**config.mk**
```make
export PLATFORM = ihp-sg13g2
export DESIGN_NAME = upower_mc_controller
export DESIGN_NICKNAME = d
export VERILOG_FILES = /design/src/rtl/upower_mc_controller.sv
export SDC_FILE = /design/constraint.sdc
export NUM_CORES = 1
export LEC_CHECK = 0
export ABC_CLOCK_PERIOD_IN_PS = 2530
export BUFFER_PORTS_ARGS = -buffer_cell sg13g2_buf_2
export CAP_MARGIN = 20
export CORE_ASPECT_RATIO = 1.1
export CORE_UTILIZATION = 25
export DETAILED_ROUTE_END_ITERATION = 10
export RECOVER_POWER = 25
export SYNTH_ARGS = -nofsm -noshare
export SYNTH_HDL_FRONTEND = slang
export SYNTH_SLANG_ARGS = --single-unit
```
**constraint.sdc**
```tcl
create_clock -name clock -period 2.53 [get_ports clock]
set_clock_uncertainty 0.05 [all_clocks]
set_input_delay 0.1265 -clock clock [delete_from_list [all_inputs] [get_ports clock]]
set_output_delay 0.1265 -clock clock [all_outputs]
set_load 0.005 [all_outputs]
```
**src/rtl/upower_mc_controller.sv**
```systemverilog
// Multi-cycle control FSM for the uPower core: sequences fetch/decode/execute/
// memory/writeback, drives datapath enables and counts retired instructions.
module upower_mc_controller #(
  parameter int CNT_W       = 32,
  parameter int MEM_TIMEOUT = 16
) (
  input  logic             clock,
  input  logic             reset_n,
  input  logic             start,
  input  logic [5:0]       opcode,
  input  logic             branch_taken,
  input  logic             mem_ready,
  output logic             mem_req,
  output logic             mem_we,
  output logic             mem_addr_sel,
  output logic             ir_write,
  output logic             pc_write,
  output logic             pc_src,
  output logic             alu_op_en,
  output logic             alu_src_imm,
  output logic             reg_write,
  output logic             mem_to_reg,
  output logic [2:0]       state,
  output logic             halted,
  output logic             illegal,
  output logic             bus_error,
  output logic [CNT_W-1:0] instr_count
);

  localparam logic [2:0] S_IDLE = 3'd0, S_FETCH = 3'd1, S_DECODE = 3'd2,
                         S_EXEC = 3'd3, S_MEM = 3'd4, S_WB = 3'd5, S_HALT = 3'd6;

  localparam logic [2:0] C_ALU_R = 3'd0, C_ALU_I = 3'd1, C_LOAD = 3'd2, C_STORE = 3'd3,
                         C_BR = 3'd4, C_BC = 3'd5, C_SYS = 3'd6, C_ILL = 3'd7;

  localparam int WW = $clog2(MEM_TIMEOUT) + 1;

  function automatic logic [2:0] classify(input logic [5:0] op);
    case (op)
      6'd31:                            return C_ALU_R;
      6'd14, 6'd15, 6'd24, 6'd26, 6'd28: return C_ALU_I;
      6'd32, 6'd34, 6'd40, 6'd58:       return C_LOAD;
      6'd36, 6'd38, 6'd44, 6'd62:       return C_STORE;
      6'd18:                            return C_BR;
      6'd16:                            return C_BC;
      6'd17:                            return C_SYS;
      default:                          return C_ILL;
    endcase
  endfunction

  logic [2:0]    cls_q, dec_cls, nxt;
  logic [WW-1:0] wait_q;
  logic          waiting, timeout, retire;

  assign dec_cls = classify(opcode);
  assign waiting = (state == S_FETCH) || (state == S_MEM);
  // mem_ready on the last allowed cycle completes the request instead of erroring
  assign timeout = waiting && !mem_ready && (wait_q == WW'(MEM_TIMEOUT - 1));
  assign halted  = (state == S_HALT);

  always_comb begin
    nxt    = state;
    retire = 1'b0;
    case (state)
      S_IDLE:   if (start) nxt = S_FETCH;
      S_FETCH:  if (mem_ready) nxt = S_DECODE; else if (timeout) nxt = S_HALT;
      S_DECODE: begin
        if (dec_cls == C_ILL) nxt = S_HALT;
        else if (dec_cls == C_SYS) begin
          nxt    = S_HALT;
          retire = 1'b1;
        end else nxt = S_EXEC;
      end
      S_EXEC: begin
        case (cls_q)
          C_BR, C_BC: begin
            nxt    = S_FETCH;
            retire = 1'b1;
          end
          C_LOAD, C_STORE: nxt = S_MEM;
          default:         nxt = S_WB;
        endcase
      end
      S_MEM: begin
        if (mem_ready) begin
          nxt    = (cls_q == C_STORE) ? S_FETCH : S_WB;
          retire = (cls_q == C_STORE);
        end else if (timeout) nxt = S_HALT;
      end
      S_WB: begin
        nxt    = S_FETCH;
        retire = 1'b1;
      end
      S_HALT:  nxt = S_HALT;
      default: nxt = S_IDLE;
    endcase
  end

  always_ff @(posedge clock) begin
    if (!reset_n) begin
      state       <= S_IDLE;
      cls_q       <= C_ALU_R;
      wait_q      <= '0;
      illegal     <= 1'b0;
      bus_error   <= 1'b0;
      instr_count <= '0;
    end else begin
      state <= nxt;
      if (state == S_DECODE) cls_q <= dec_cls;
      if ((nxt == S_FETCH || nxt == S_MEM) && nxt != state) wait_q <= '0;
      else if (waiting && !mem_ready) wait_q <= wait_q + 1'b1;
      if (state == S_DECODE && dec_cls == C_ILL) illegal <= 1'b1;
      if (timeout) bus_error <= 1'b1;
      if (retire && instr_count != {CNT_W{1'b1}}) instr_count <= instr_count + 1'b1;
    end
  end

  always_comb begin
    mem_req      = 1'b0;
    mem_we       = 1'b0;
    mem_addr_sel = 1'b0;
    ir_write     = 1'b0;
    pc_write     = 1'b0;
    pc_src       = 1'b0;
    alu_op_en    = 1'b0;
    alu_src_imm  = 1'b0;
    reg_write    = 1'b0;
    mem_to_reg   = 1'b0;
    case (state)
      S_FETCH: begin
        mem_req  = 1'b1;
        ir_write = mem_ready;
        pc_write = mem_ready;
      end
      S_EXEC: begin
        alu_op_en   = 1'b1;
        alu_src_imm = (cls_q == C_ALU_I) || (cls_q == C_LOAD) || (cls_q == C_STORE);
        if (cls_q == C_BR) begin
          pc_write = 1'b1;
          pc_src   = 1'b1;
        end else if (cls_q == C_BC) begin
          pc_write = branch_taken;
          pc_src   = 1'b1;
        end
      end
      S_MEM: begin
        mem_req      = 1'b1;
        mem_addr_sel = 1'b1;
        mem_we       = (cls_q == C_STORE);
      end
      S_WB: begin
        reg_write  = 1'b1;
        mem_to_reg = (cls_q == C_LOAD);
      end
      default: ;
    endcase
  end

endmodule

```
# [After elaboration in Yosys (flattened, before gate mapping)]
# Memories as Yosys holds them, arrays and structs flattened.
# Index checks and enable logic that the tools add are counted.
[op_classes] add_sub_neg=2 mul=0 div=0 magnitude_cmp=0 eq_ne=18 n_shift=0 muxes=28 n_bitwise=1 reduce_logical=15
[op_table] cell="adder 32 x 1 -> 32 bit, second input constant" n=1
[op_table] cell="inequality test 32 bit, second input constant" n=1
[op_table] cell="equality test 3 bit, second input constant" n=8
[op_table] cell="two-way mux 3 bit" n=7
[op_table] cell="case mux 3 bit (7 select lines)" n=1
[op_table] cell="two-way mux 1 bit" n=17
[op_table] cell="equality test 3 x 2 -> 1 bit, second input constant" n=4
[op_table] cell="equality test 3 x 1 -> 1 bit, second input constant" n=3
[op_table] cell="OR reduction 2 bit" n=4
[op_table] cell="case mux 3 bit (2 select lines)" n=1
[op_table] cell="adder 5 x 1 -> 5 bit, second input constant" n=1
[op_table] cell="equality test 5 x 4 -> 1 bit, second input constant" n=1
[op_table] cell="logical AND 1 bit" n=5
[op_table] cell="logical OR 1 bit" n=4
[op_table] cell="case mux 1 bit (4 select lines)" n=1
[op_table] cell="logical NOT 3 bit" n=1
[op_table] cell="inequality test 3 bit" n=1
[op_table] cell="case mux 1 bit (2 select lines)" n=1
[op_table] cell="logical NOT 1 bit" n=1
[op_table] cell="inverter 1 bit" n=1
[totals] register_bits=45 latchBits=0 mem_bits_rw=0 romBits=192 input_bits=11 output_inout_bits=48 word_cells=71 mem_count=1
[mem_list] name="(name not given)" words=64 word_bits=3 read_ports=1 rd_clocked_by_memory_dff=0 wr=0 line_no="39" rtl="case (op)"

# [Depth between registers and ports, before layout]
# Gate-level depths: netlist of run 1.
[depth] depth_word=11 ltp_mapped=10 depth_no_buf=7

# [Worst setup path before layout of run 1]
# Ideal clock, no wire load.
[synth_timing] path_type="reg-to-reg" startpoint="reg state[0]" endpoint="reg instr_count[9]" setup_time_ns=0.122 t_arrival_ns=1.241 required_ns=2.358 slack_ns=1.117 stages_incl_launch_ff=10 path_buffers=3 synth_period_minus_slack_ns=1.413 cell_sequence="dfrbpq_1 -> buf_4 -> nor2b_1 -> nand2b_1 -> nor3_2 -> a221oi_1 -> buf_4 -> buf_8 -> nor3_2 -> mux2_1"
[synth_between] elab_chain_cells=3 elab_cells_between_ends=6 cone_classes="4 x eq/ne; 1 x mux; 1 x reduce/logical"
[synth_rtl] item="from (decl)" line_no="23" rtl="output logic [2:0] state,"
[synth_rtl] item="from (signal assigned)" line_no="108" rtl="state <= nxt;"
[synth_rtl] item="equality test 3 bit / equality test 3 x 2 -> 1 bit (equally long branches)" line_no="64" rtl="case (state)"
[synth_rtl] item="case mux 1 bit (4 select lines) *" line_no="64"
[synth_rtl] item="logical AND 1 bit *" line_no="114" rtl="if (retire && instr_count != {CNT_W{1'b1}}) instr_count <= instr_count + 1'b1;"
[synth_rtl] item="to (signal assigned)" line_no="114"
[synth_rtl] item="to (decl)" line_no="27" rtl="output logic [CNT_W-1:0] instr_count"
# Every way passes the cells marked *; elsewhere a longest branch is shown, timed or not.
# A chain may end at the register's enable or synchronous reset.

# [Worst setup path after layout of run 1]
[layout_timing] startpoint="reg state[1]" endpoint="reg instr_count[3]"
# The elaborated chain is that of the path after synthesis.

==> impl_metrics.env, run 1 <==
export IMPL_wl_mm=10.4
export IMPL_antenna_cells_inserted=0
export IMPL_cp_common_cell="buf_1"
export IMPL_drive_gt1_share_pct=12.3
export IMPL_timing_critical_path_slowest_stage_cell="a221oi_1"
export IMPL_power_static_leakage_nw=891
export IMPL_floorplan_initialDensity_pct=26.0
export IMPL_ctsHoldBuffers=0
export IMPL_path_clk_slew_ps=30
export IMPL_drt_pre_antenna_iters=4
export IMPL_dr_total_vias=2686
export IMPL_flow_area_growth_from_synthesis_pct=18.3
export IMPL_grt_remaining_overflow=0
export IMPL_required_ps=2540
export IMPL_numClockSinks=45
export IMPL_ant_nets=0
export IMPL_post_cts_setup_buffers=0
export IMPL_cts_htree_levels=3
export IMPL_die_height_um=187
export IMPL_beginning_of_the_critical_path="state[1]"
export IMPL_cts_resized_gates=0
export IMPL_rr_startpoint="state[1]"
export IMPL_tightest_slew_ps=438
export IMPL_arrival_ps=1830
export IMPL_syn_avg_cell_area_um2=15.1
export IMPL_fin_crit_sh_pct=72.2
export IMPL_drc=0
export IMPL_dieWidth_um=173
export IMPL_yosysUniqueCellTypes=34
export IMPL_antenna_violations_before_repair=0
export IMPL_place_gp_congestion=0.536
export IMPL_critical_path_max_stage_delay_ps=240
export IMPL_detail_route_vias_per_cell=5.71
export IMPL_floorplan_core_area_um2=20300
export IMPL_max_fanout_violation_count=0
export IMPL_critical_path_endpoint_type="flop"
export IMPL_startpoint_type="flop"
export IMPL_ys_warnings_count=1
export IMPL_min_period_ps=1830
export IMPL_outcome="completed"
export IMPL_path_delay_family="simple AND/OR/NAND/NOR gates"
export IMPL_path_cells="nor2b_1 > nand2b_1 > nor3_2 > a221oi_1 > buf_1 > buf_1 > nor3_1 > mux2_1"
export IMPL_total_global_routing_track_utilization_pct=4.36
export IMPL_timing_final_setup_violations=0
export IMPL_number_of_buffers_created_by_cts=9
export IMPL_detailed_place_hpwl_mm=8.42
export IMPL_wl_metal4_um=80
export IMPL_wl_metal2_mm=5.55
export IMPL_detailedRoute_firstIterationViolations=78
export IMPL_wl_per_cell_um=22.2
export IMPL_crit_path_max_fanout=7
export IMPL_std_cell_rows=39
export IMPL_grt_max_degree=9
export IMPL_ys_ff_latch=45
export IMPL_power_per_cell_area_nw_per_um2=252
export IMPL_grt_first_pass_wirelength_mm=16.6
export IMPL_timing_hold_worst_start="reset_n"
export IMPL_vias_in_the_first_global_route=2669
export IMPL_worst_slew_margin_rel_pct=82.5
export IMPL_min_delay_worst_type="in2reg"
export IMPL_maxSlewViolCount=0
export IMPL_cts_buffer_depth=2
export IMPL_setup_tns_final_ps=0
export IMPL_ir_drop_mv=2.95
export IMPL_tap_cells=0
export IMPL_top_signal_layer_used="Metal5"
export IMPL_hold_viol=0
export IMPL_yosysSeqAreaShare_pct=41.8
export IMPL_fillerInstances=1403
export IMPL_critPathKind="reg2reg"
export IMPL_cap_viol_max_count=0
export IMPL_fin_nets=480
export IMPL_tritoncts="built"
export IMPL_worstPathBufferInverterCount=2
export IMPL_numPortBuffers=58
export IMPL_fmax_mhz=547
export IMPL_yosys_most_used_dff="dfrbpq_1"
export IMPL_final_hold_worst_slack_ps=103
export IMPL_clk_latency_ps=170
export IMPL_synthesis_area_um2=5270
export IMPL_post_synth_inst_count=350
export IMPL_metal3_length_mm=4.77
export IMPL_unrepaired_setup_endpoints_after_global_routing="false"
export IMPL_die_area_um2=32500
export IMPL_design_portCount=59
export IMPL_clk_root_buffer_cell="buf_8"
[cell families after synthesis]
group           Yosys count  share of synthesized area, %
buf+inv                  39                          6.74
xor+xnor                  5                          1.38
flops                    45                          41.8
mux                       8                          2.75
other cells               1                         0.138
simple gates            176                          33.3
compound gates           76                          13.9
[routing by layer]
| layer | vias to the layer above | track usage, % |
|---|---|---|
| Metal3 | 31 | 7.13 |
| Metal1 | 1466 | - |
| Metal4 | 2 | 0 |
| Metal5 | - | 0 |
| Metal2 | 1187 | 10.7 |
[cells in the final DEF (no fill, tap or decap), types with 4 or more instances in the layout]
cell	Yosys	layout
mux2_1	8	8
buf_1	7	45
nand2b_1	8	8
nor3_1	11	11
tiehi	1	45
and2_1	12	12
nor4_1	5	5
dfrbpq_1	45	45
a221oi_1	5	5
and4_1	4	4
nor2b_1	8	8
nor2_1	33	33
buf_8	5	9
o21ai_1	31	31
xnor2_1	5	5
nor3_2	6	6
nand4_1	7	7
inv_1	22	25
nand3_1	21	21
nand2_1	19	19
nand3b_1	5	5
or3_1	20	20
buf_2	1	36
and3_1	5	5
a21oi_1	35	35
[final timing paths]
kind                                        to  slack, ps  depth (start not counted)
worst max-delay path            instr_count[3]        700                          8
worst min-delay path                 bus_error        100                          3
worst max register to register  instr_count[3]        700                          8
worst min register to register         illegal        250                          2
[area by class of cell]
type                       instances  area (um2)  share of cell area (%)
tie                               45         327                    5.24
timing repair buffer              81         653                    10.5
sequential                        45        2200                    35.3
clock buffer                       9         212                    3.40
multi-input combinational        265        2710                    43.4
inverter                          22         120                    1.92
clock inverter                     3        16.3                   0.262
[power breakdown]
part | internal [mW] | total, mW | switching (mW)
clock | 0.265 | 0.449 | 0.184
sequential | 0.980 | 0.989 | 0.00846
combinational | 0.0515 | 0.136 | 0.0846
[registers in the layout, indices dropped and copies added, names as in the netlist]
name,cells
state,3
cls_q,3
bus_error,1
illegal,1
wait_q,5
instr_count,32
[Yosys cell counts, drive strengths merged, types with 5 or more instances]
master	n	area, um2
nand4	7	76.2
nand3	21	191
nor4	8	120
or3	20	254
buf	17	236
nor2	34	250
inv	22	120
nand3b	5	63.5
and3	5	63.5
nand2	21	160
nand2b	8	72.6
nor2b	9	85.3
mux2	8	145
a21oi	35	318
and2	12	109
a221oi	5	72.6
dfrbpq	45	2200
xnor2	5	72.6
o21ai	31	281
nor3	17	198
[tightest hold or removal path: stages]
cell and delay, ps:
buf_2 90, o21ai_1 50, inv_1 30
[per-stage QoR]
step,cells,util (%),instance area [um2],power [mW],worst slack (ps)
after floorplan,394,-,5590,1.09,1120
after global placement,458,29.8,6050,1.13,602
after detailed placement,458,29.8,6050,1.13,492
after CTS,470,30.9,6280,1.59,661
after global routing,470,30.7,6240,1.63,399
final,470,30.7,6240,1.57,702
Power figures use the tool's default switching activity.
==> run 2: changes to the inputs <==
--- a/config.mk
+++ b/config.mk
@@ -5,7 +5,7 @@
 export SDC_FILE = /design/constraint.sdc
 export NUM_CORES = 1
 export LEC_CHECK = 0
-export ABC_CLOCK_PERIOD_IN_PS = 2530
+export ABC_CLOCK_PERIOD_IN_PS = 1600
 export BUFFER_PORTS_ARGS = -buffer_cell sg13g2_buf_2
 export CAP_MARGIN = 20
 export CORE_ASPECT_RATIO = 1.1
==> constraint.sdc (replaced) <==
create_clock -name clock -period 1.6 [get_ports clock]
set_clock_uncertainty 0.05 [all_clocks]
set_input_delay 0.08 -clock clock [delete_from_list [all_inputs] [get_ports clock]]
set_output_delay 0.08 -clock clock [all_outputs]
set_load 0.005 [all_outputs]
==> run 2 against run 1 <==
First-iteration DRC count rose by 72%. Combinational power rose by 73%. Clock power rose by 59%. Critical path type unchanged.
==> impl_metrics.env, run 2 (synthesis gave the netlist of run 1 again) <==
export IMPL_mostFrequentLayoutCell="buf_1"
export IMPL_total_global_routing_track_utilization_pct=4.72
export IMPL_drc=0
export IMPL_largest_reg_flops=32
export IMPL_cap_viol_max_count=0
export IMPL_total_power_mw=2.51
export IMPL_floorplan_initialDensity_pct=26.0
export IMPL_worst_slew_margin_rel_pct=90.3
export IMPL_vias_in_the_first_global_route=2884
export IMPL_min_delay_worst_type="in2reg"
export IMPL_detailedRoute_firstIterationViolations=134
export IMPL_floorplan_core_area_um2=20300
export IMPL_clk_latency_ps=170
export IMPL_ant_nets=0
export IMPL_ir_drop_mv=4.82
export IMPL_dr_total_vias=2814
export IMPL_detailed_place_hpwl_mm=9.14
export IMPL_antenna_cells_inserted=0
export IMPL_antenna_violations_before_repair=0
export IMPL_flow_area_growth_from_synthesis_pct=22.9
export IMPL_tightest_slew_ps=243
export IMPL_crit_path_max_fanout=5
export IMPL_drt_pre_antenna_iters=4
export IMPL_regToRegSetupSlack_ps=90
export IMPL_dieWidth_um=173
export IMPL_detail_route_vias_per_cell=5.68
export IMPL_std_cell_rows=39
export IMPL_fin_nets=505
export IMPL_number_of_buffers_created_by_cts=9
export IMPL_largest_registers="instr_count: 32 flops, wait_q: 5 flops"
export IMPL_wl_per_cell_um=22.7
export IMPL_min_period_ps=1510
export IMPL_setup_tns_final_ps=0
export IMPL_grt_remaining_overflow=0
export IMPL_arrival_ps=1520
export IMPL_place_gp_congestion=0.542
export IMPL_cts_htree_levels=3
export IMPL_die_area_um2=32500
export IMPL_final_cell_mix="buf_1 (59), dfrbpq_1 (45), tiehi (45), buf_2 (45), a21oi_1 (35)"
export IMPL_fmax_mhz=661
export IMPL_tritoncts="built"
export IMPL_tap_cells=0
export IMPL_design_portCount=59
export IMPL_critPathKind="reg2reg"
export IMPL_power_per_cell_area_nw_per_um2=388
export IMPL_hold_viol=0
export IMPL_largest_register="instr_count"
export IMPL_maxSlewViolCount=0
export IMPL_power_static_leakage_nw=877
export IMPL_max_fanout_violation_count=0
export IMPL_numPortBuffers=58
export IMPL_cts_buffer_depth=2
export IMPL_grt_max_degree=9
export IMPL_clk_root_buffer_cell="buf_8"
export IMPL_numClockSinks=45
export IMPL_startpoint_type="flop"
export IMPL_critical_path_endpoint_type="flop"
export IMPL_layout_utilization_pct=31.9
export IMPL_timing_final_setup_violations=0
export IMPL_grt_first_pass_wirelength_mm=18.0
export IMPL_path_clk_slew_ps=30
export IMPL_wl_mm=11.2
export IMPL_fin_crit_sh_pct=94.5
export IMPL_required_ps=1600
export IMPL_drive_gt1_share_pct=14.7
export IMPL_die_height_um=187
export IMPL_outcome="completed"
run 2: final cells by class:
type / count / area (um2)
clock buffers: 9 / 212
clock inverters: 3 / 16.3
fillers: 1407 / 13800
inverters: 22 / 120
multi-input cells: 265 / 2730
flip-flops and latches: 45 / 2200
tie cells: 45 / 327
repair buffers: 106 / 875
run 2: path summary, 6_finish.rpt:
kind                        start               to  cells past startpoint
hold / removal            reset_n        bus_error                      3
setup / recovery  instr_count[16]  instr_count[25]                      7
setup reg to reg  instr_count[16]  instr_count[25]                      7
hold reg to reg           illegal          illegal                      2
run 2: power breakdown:
group	total (mW)	switching, mW	internal, mW
registers	1.56	0.0121	1.55
clock network	0.716	0.296	0.419
logic	0.235	0.142	0.0929
run 2: layer usage:
| metal | GRT usage, % | routed length (um) |
|---|---|---|
| Metal2 | 11.6 | 6070 |
| Metal4 | 0 | 171 |
| Metal3 | 7.71 | 4990 |
| Metal5 | 0 | 5 |
run 2: repair_timing:
| action | in CTS | in global routing |
|---|---|---|
| resized for setup | 0 | 8 |
| endpoints found under the hold margin | 0 | 0 |
| setup buffers | 0 | 3 |
| hold buffers | 0 | 0 |
| endpoints found under the setup margin | 0 | 31 |
run 2: per-stage QoR:
step	hold slack, ps	setup WS [ps]	instance area (um2)	cells
floorplan	175	187	5590	394
finish	58.1	87.5	6480	495
detailed placement	241	19.5	6240	480
global placement	241	45.9	6240	480
global route	64.3	-4.79	6480	495
CTS	51.5	61.8	6470	492
run 2: worst max-delay path: stages (launching register included):
cell and delay (ps):
dfrbpq_1 230, and4_1 210, nand4_1 180, buf_1 140, nor3_2 170, inv_1 130
nor3_2 100, mux2_1 180
==> run 3: changes to the inputs <==
--- a/config.mk
+++ b/config.mk
@@ -5,7 +5,7 @@
 export SDC_FILE = /design/constraint.sdc
 export NUM_CORES = 1
 export LEC_CHECK = 0
-export ABC_CLOCK_PERIOD_IN_PS = 1600
+export ABC_CLOCK_PERIOD_IN_PS = 1300
 export BUFFER_PORTS_ARGS = -buffer_cell sg13g2_buf_2
 export CAP_MARGIN = 20
 export CORE_ASPECT_RATIO = 1.1
==> constraint.sdc (replaced) <==
create_clock -name clock -period 1.3 [get_ports clock]
set_clock_uncertainty 0.05 [all_clocks]
set_input_delay 0.065 -clock clock [delete_from_list [all_inputs] [get_ports clock]]
set_output_delay 0.065 -clock clock [all_outputs]
set_load 0.005 [all_outputs]
==> run 3 against run 2 <==
The run now ends with setup timing unresolved. Hold slack worse by 18 ps. Die area unchanged. Cell count grew 22%. Core utilization grew 7.0 points. Global-route usage up 0.58 points. Clock power is 28% higher. Sequential power rose by 23%. Critical path depth up 1. Wire length grew 14%. First-iteration DRC count is 6.0% lower. Register-to-register slack lost 190 ps. Fmax rose by 7.9%.
==> impl_metrics.env, run 3 (synthesis gave the netlist of run 1 again) <==
export IMPL_required_ps=1300
export IMPL_die_area_um2=32500
export IMPL_cap_viol_max_count=0
export IMPL_detailed_place_hpwl_mm=9.81
export IMPL_tightest_slew_ps=249
export IMPL_flow_area_growth_from_synthesis_pct=49.7
export IMPL_antenna_cells_inserted=0
export IMPL_wl_per_cell_um=21.3
export IMPL_arrival_ps=1400
export IMPL_largest_reg_flops=32
export IMPL_tap_cells=0
export IMPL_grt_max_degree=9
export IMPL_design_portCount=59
export IMPL_min_path_cells=3
export IMPL_detailedRoute_firstIterationViolations=126
export IMPL_unrepaired_setup_endpoints_after_global_routing="true"
export IMPL_ant_nets=0
export IMPL_critical_path_max_stage_delay_ps=260
export IMPL_min_period_ps=1400
export IMPL_critPathKind="reg2reg"
export IMPL_fin_crit_sh_pct=108
export IMPL_ir_drop_mv=5.08
export IMPL_ctsHoldBuffers=0
export IMPL_fin_nets=609
export IMPL_total_global_routing_track_utilization_pct=5.29
export IMPL_place_gp_congestion=0.529
export IMPL_power_static_leakage_nw=809
export IMPL_cts_buffer_depth=2
export IMPL_fmax_mhz=713
export IMPL_worst_slew_margin_rel_pct=90.1
export IMPL_floorplan_initialDensity_pct=26.0
export IMPL_fillerInstances=1340
export IMPL_std_cell_rows=39
export IMPL_multi_input_comb_area_um2=2900
export IMPL_regToRegSetupSlack_ps=-100
export IMPL_timing_critical_path_slowest_stage_cell="and4_2"
export IMPL_total_power_mw=3.27
export IMPL_clk_root_buffer_cell="buf_8"
export IMPL_maxSlewViolCount=0
export IMPL_max_fanout_violation_count=0
export IMPL_final_critical_path_setup_slack_ps=-102
export IMPL_mostFrequentLayoutCell="buf_1"
export IMPL_number_of_buffers_created_by_cts=9
export IMPL_numPortBuffers=58
export IMPL_worstRegToRegCells=8
export IMPL_die_height_um=187
export IMPL_dieWidth_um=173
export IMPL_detail_route_vias_per_cell=5.25
export IMPL_layout_utilization_pct=38.9
export IMPL_power_per_cell_area_nw_per_um2=414
export IMPL_grt_remaining_overflow=0
export IMPL_drc=0
export IMPL_fin_area_um2=7890
export IMPL_numClockSinks=45
export IMPL_cts_htree_levels=3
export IMPL_outcome="finished with violations"
export IMPL_grt_first_pass_wirelength_mm=20.4
export IMPL_wl_mm=12.9
export IMPL_crit_path_max_fanout=4
export IMPL_hold_viol=0
export IMPL_finish_cell_count_without_fillers=603
export IMPL_postPlaceCellArea_um2=6890
export IMPL_tritoncts="built"
export IMPL_min_delay_worst_type="in2reg"
export IMPL_largest_register="instr_count"
export IMPL_dr_total_vias=3168
export IMPL_clk_latency_ps=170
export IMPL_startpoint_type="flop"
export IMPL_dp_cells=552
export IMPL_floorplan_core_area_um2=20300
export IMPL_failed_checks="setup timing"
export IMPL_cp_common_cell="nor4_2"
export IMPL_drive_gt1_share_pct=25.4
export IMPL_vias_in_the_first_global_route=3228
export IMPL_largest_registers="instr_count: 32 flops, wait_q: 5 flops"
export IMPL_critical_path_endpoint_type="flop"
export IMPL_register_area_um2=2230
export IMPL_timing_final_setup_violations=35
export IMPL_final_cell_mix="buf_1 (133), buf_2 (60), tiehi (45)"
export IMPL_path_cells="xnor2_1 > buf_1 > nor3_2 > and2_1 > and3_1 > nor4_2 > and4_2 > nor4_2"
export IMPL_setup_tns_final_ps=-1440
export IMPL_drt_pre_antenna_iters=4
export IMPL_antenna_violations_before_repair=0
export IMPL_path_clk_slew_ps=30
==> run 3: critical path: cells and delay by family (launching register included) <==
family / cells / cell delay (ps)
xor+xnor: 1 / 170
buf+inv: 1 / 120
flops: 1 / 220
simple gates: 6 / 730
==> run 3: what timing repair did <==
action,4_1_cts,5_1_grt
endpoints found under the setup margin,38,42
pin swaps,28,41
setup buffers,27,15
gates resized for setup,38,37
==> run 3: cell type report <==
cell class              instances  share of cell area (%)
clock buffers                  13                    3.06
clock inverters                 3                   0.207
inverters                      22                    1.63
multi-input cells             265                    36.8
flip-flops and latches         45                    28.2
tie cells                      45                    4.14
repair buffers                210                    26.0
==> run 3: worst paths after layout <==
kind / to / from
worst max-delay path: wait_q[3] / state[2]
worst min-delay path: bus_error / reset_n
worst max register to register: wait_q[3] / state[2]
worst min register to register: illegal / illegal
==> run 3: routing by layer <==
| layer | routed length [um] | part of all wire, % | GRT usage (%) | vias to the layer above |
|---|---|---|---|---|
| Metal5 | 0 | 0 | 0 | - |
| Metal4 | 194 | 1.5 | 0 | 0 |
| Metal3 | 5210 | 41 | 7.73 | 50 |
| Metal2 | 7440 | 58 | 14.2 | 1386 |
| Metal1 | - | - | - | 1732 |
==> run 3: metrics by stage <==
step	worst slack, ps	hold slack [ps]
2_1_floorplan	-63.7	145
3_3_place_gp	-189	227
3_5_place_dp	-228	229
4_1_cts	-69.7	40.0
5_1_grt	-200	49.1
6_report	-102	40.5
==> run 3: power breakdown <==
part / internal, mW / switching [mW]
sequential: 1.91 / 0.0136
clock: 0.551 / 0.369
combinational: 0.206 / 0.220
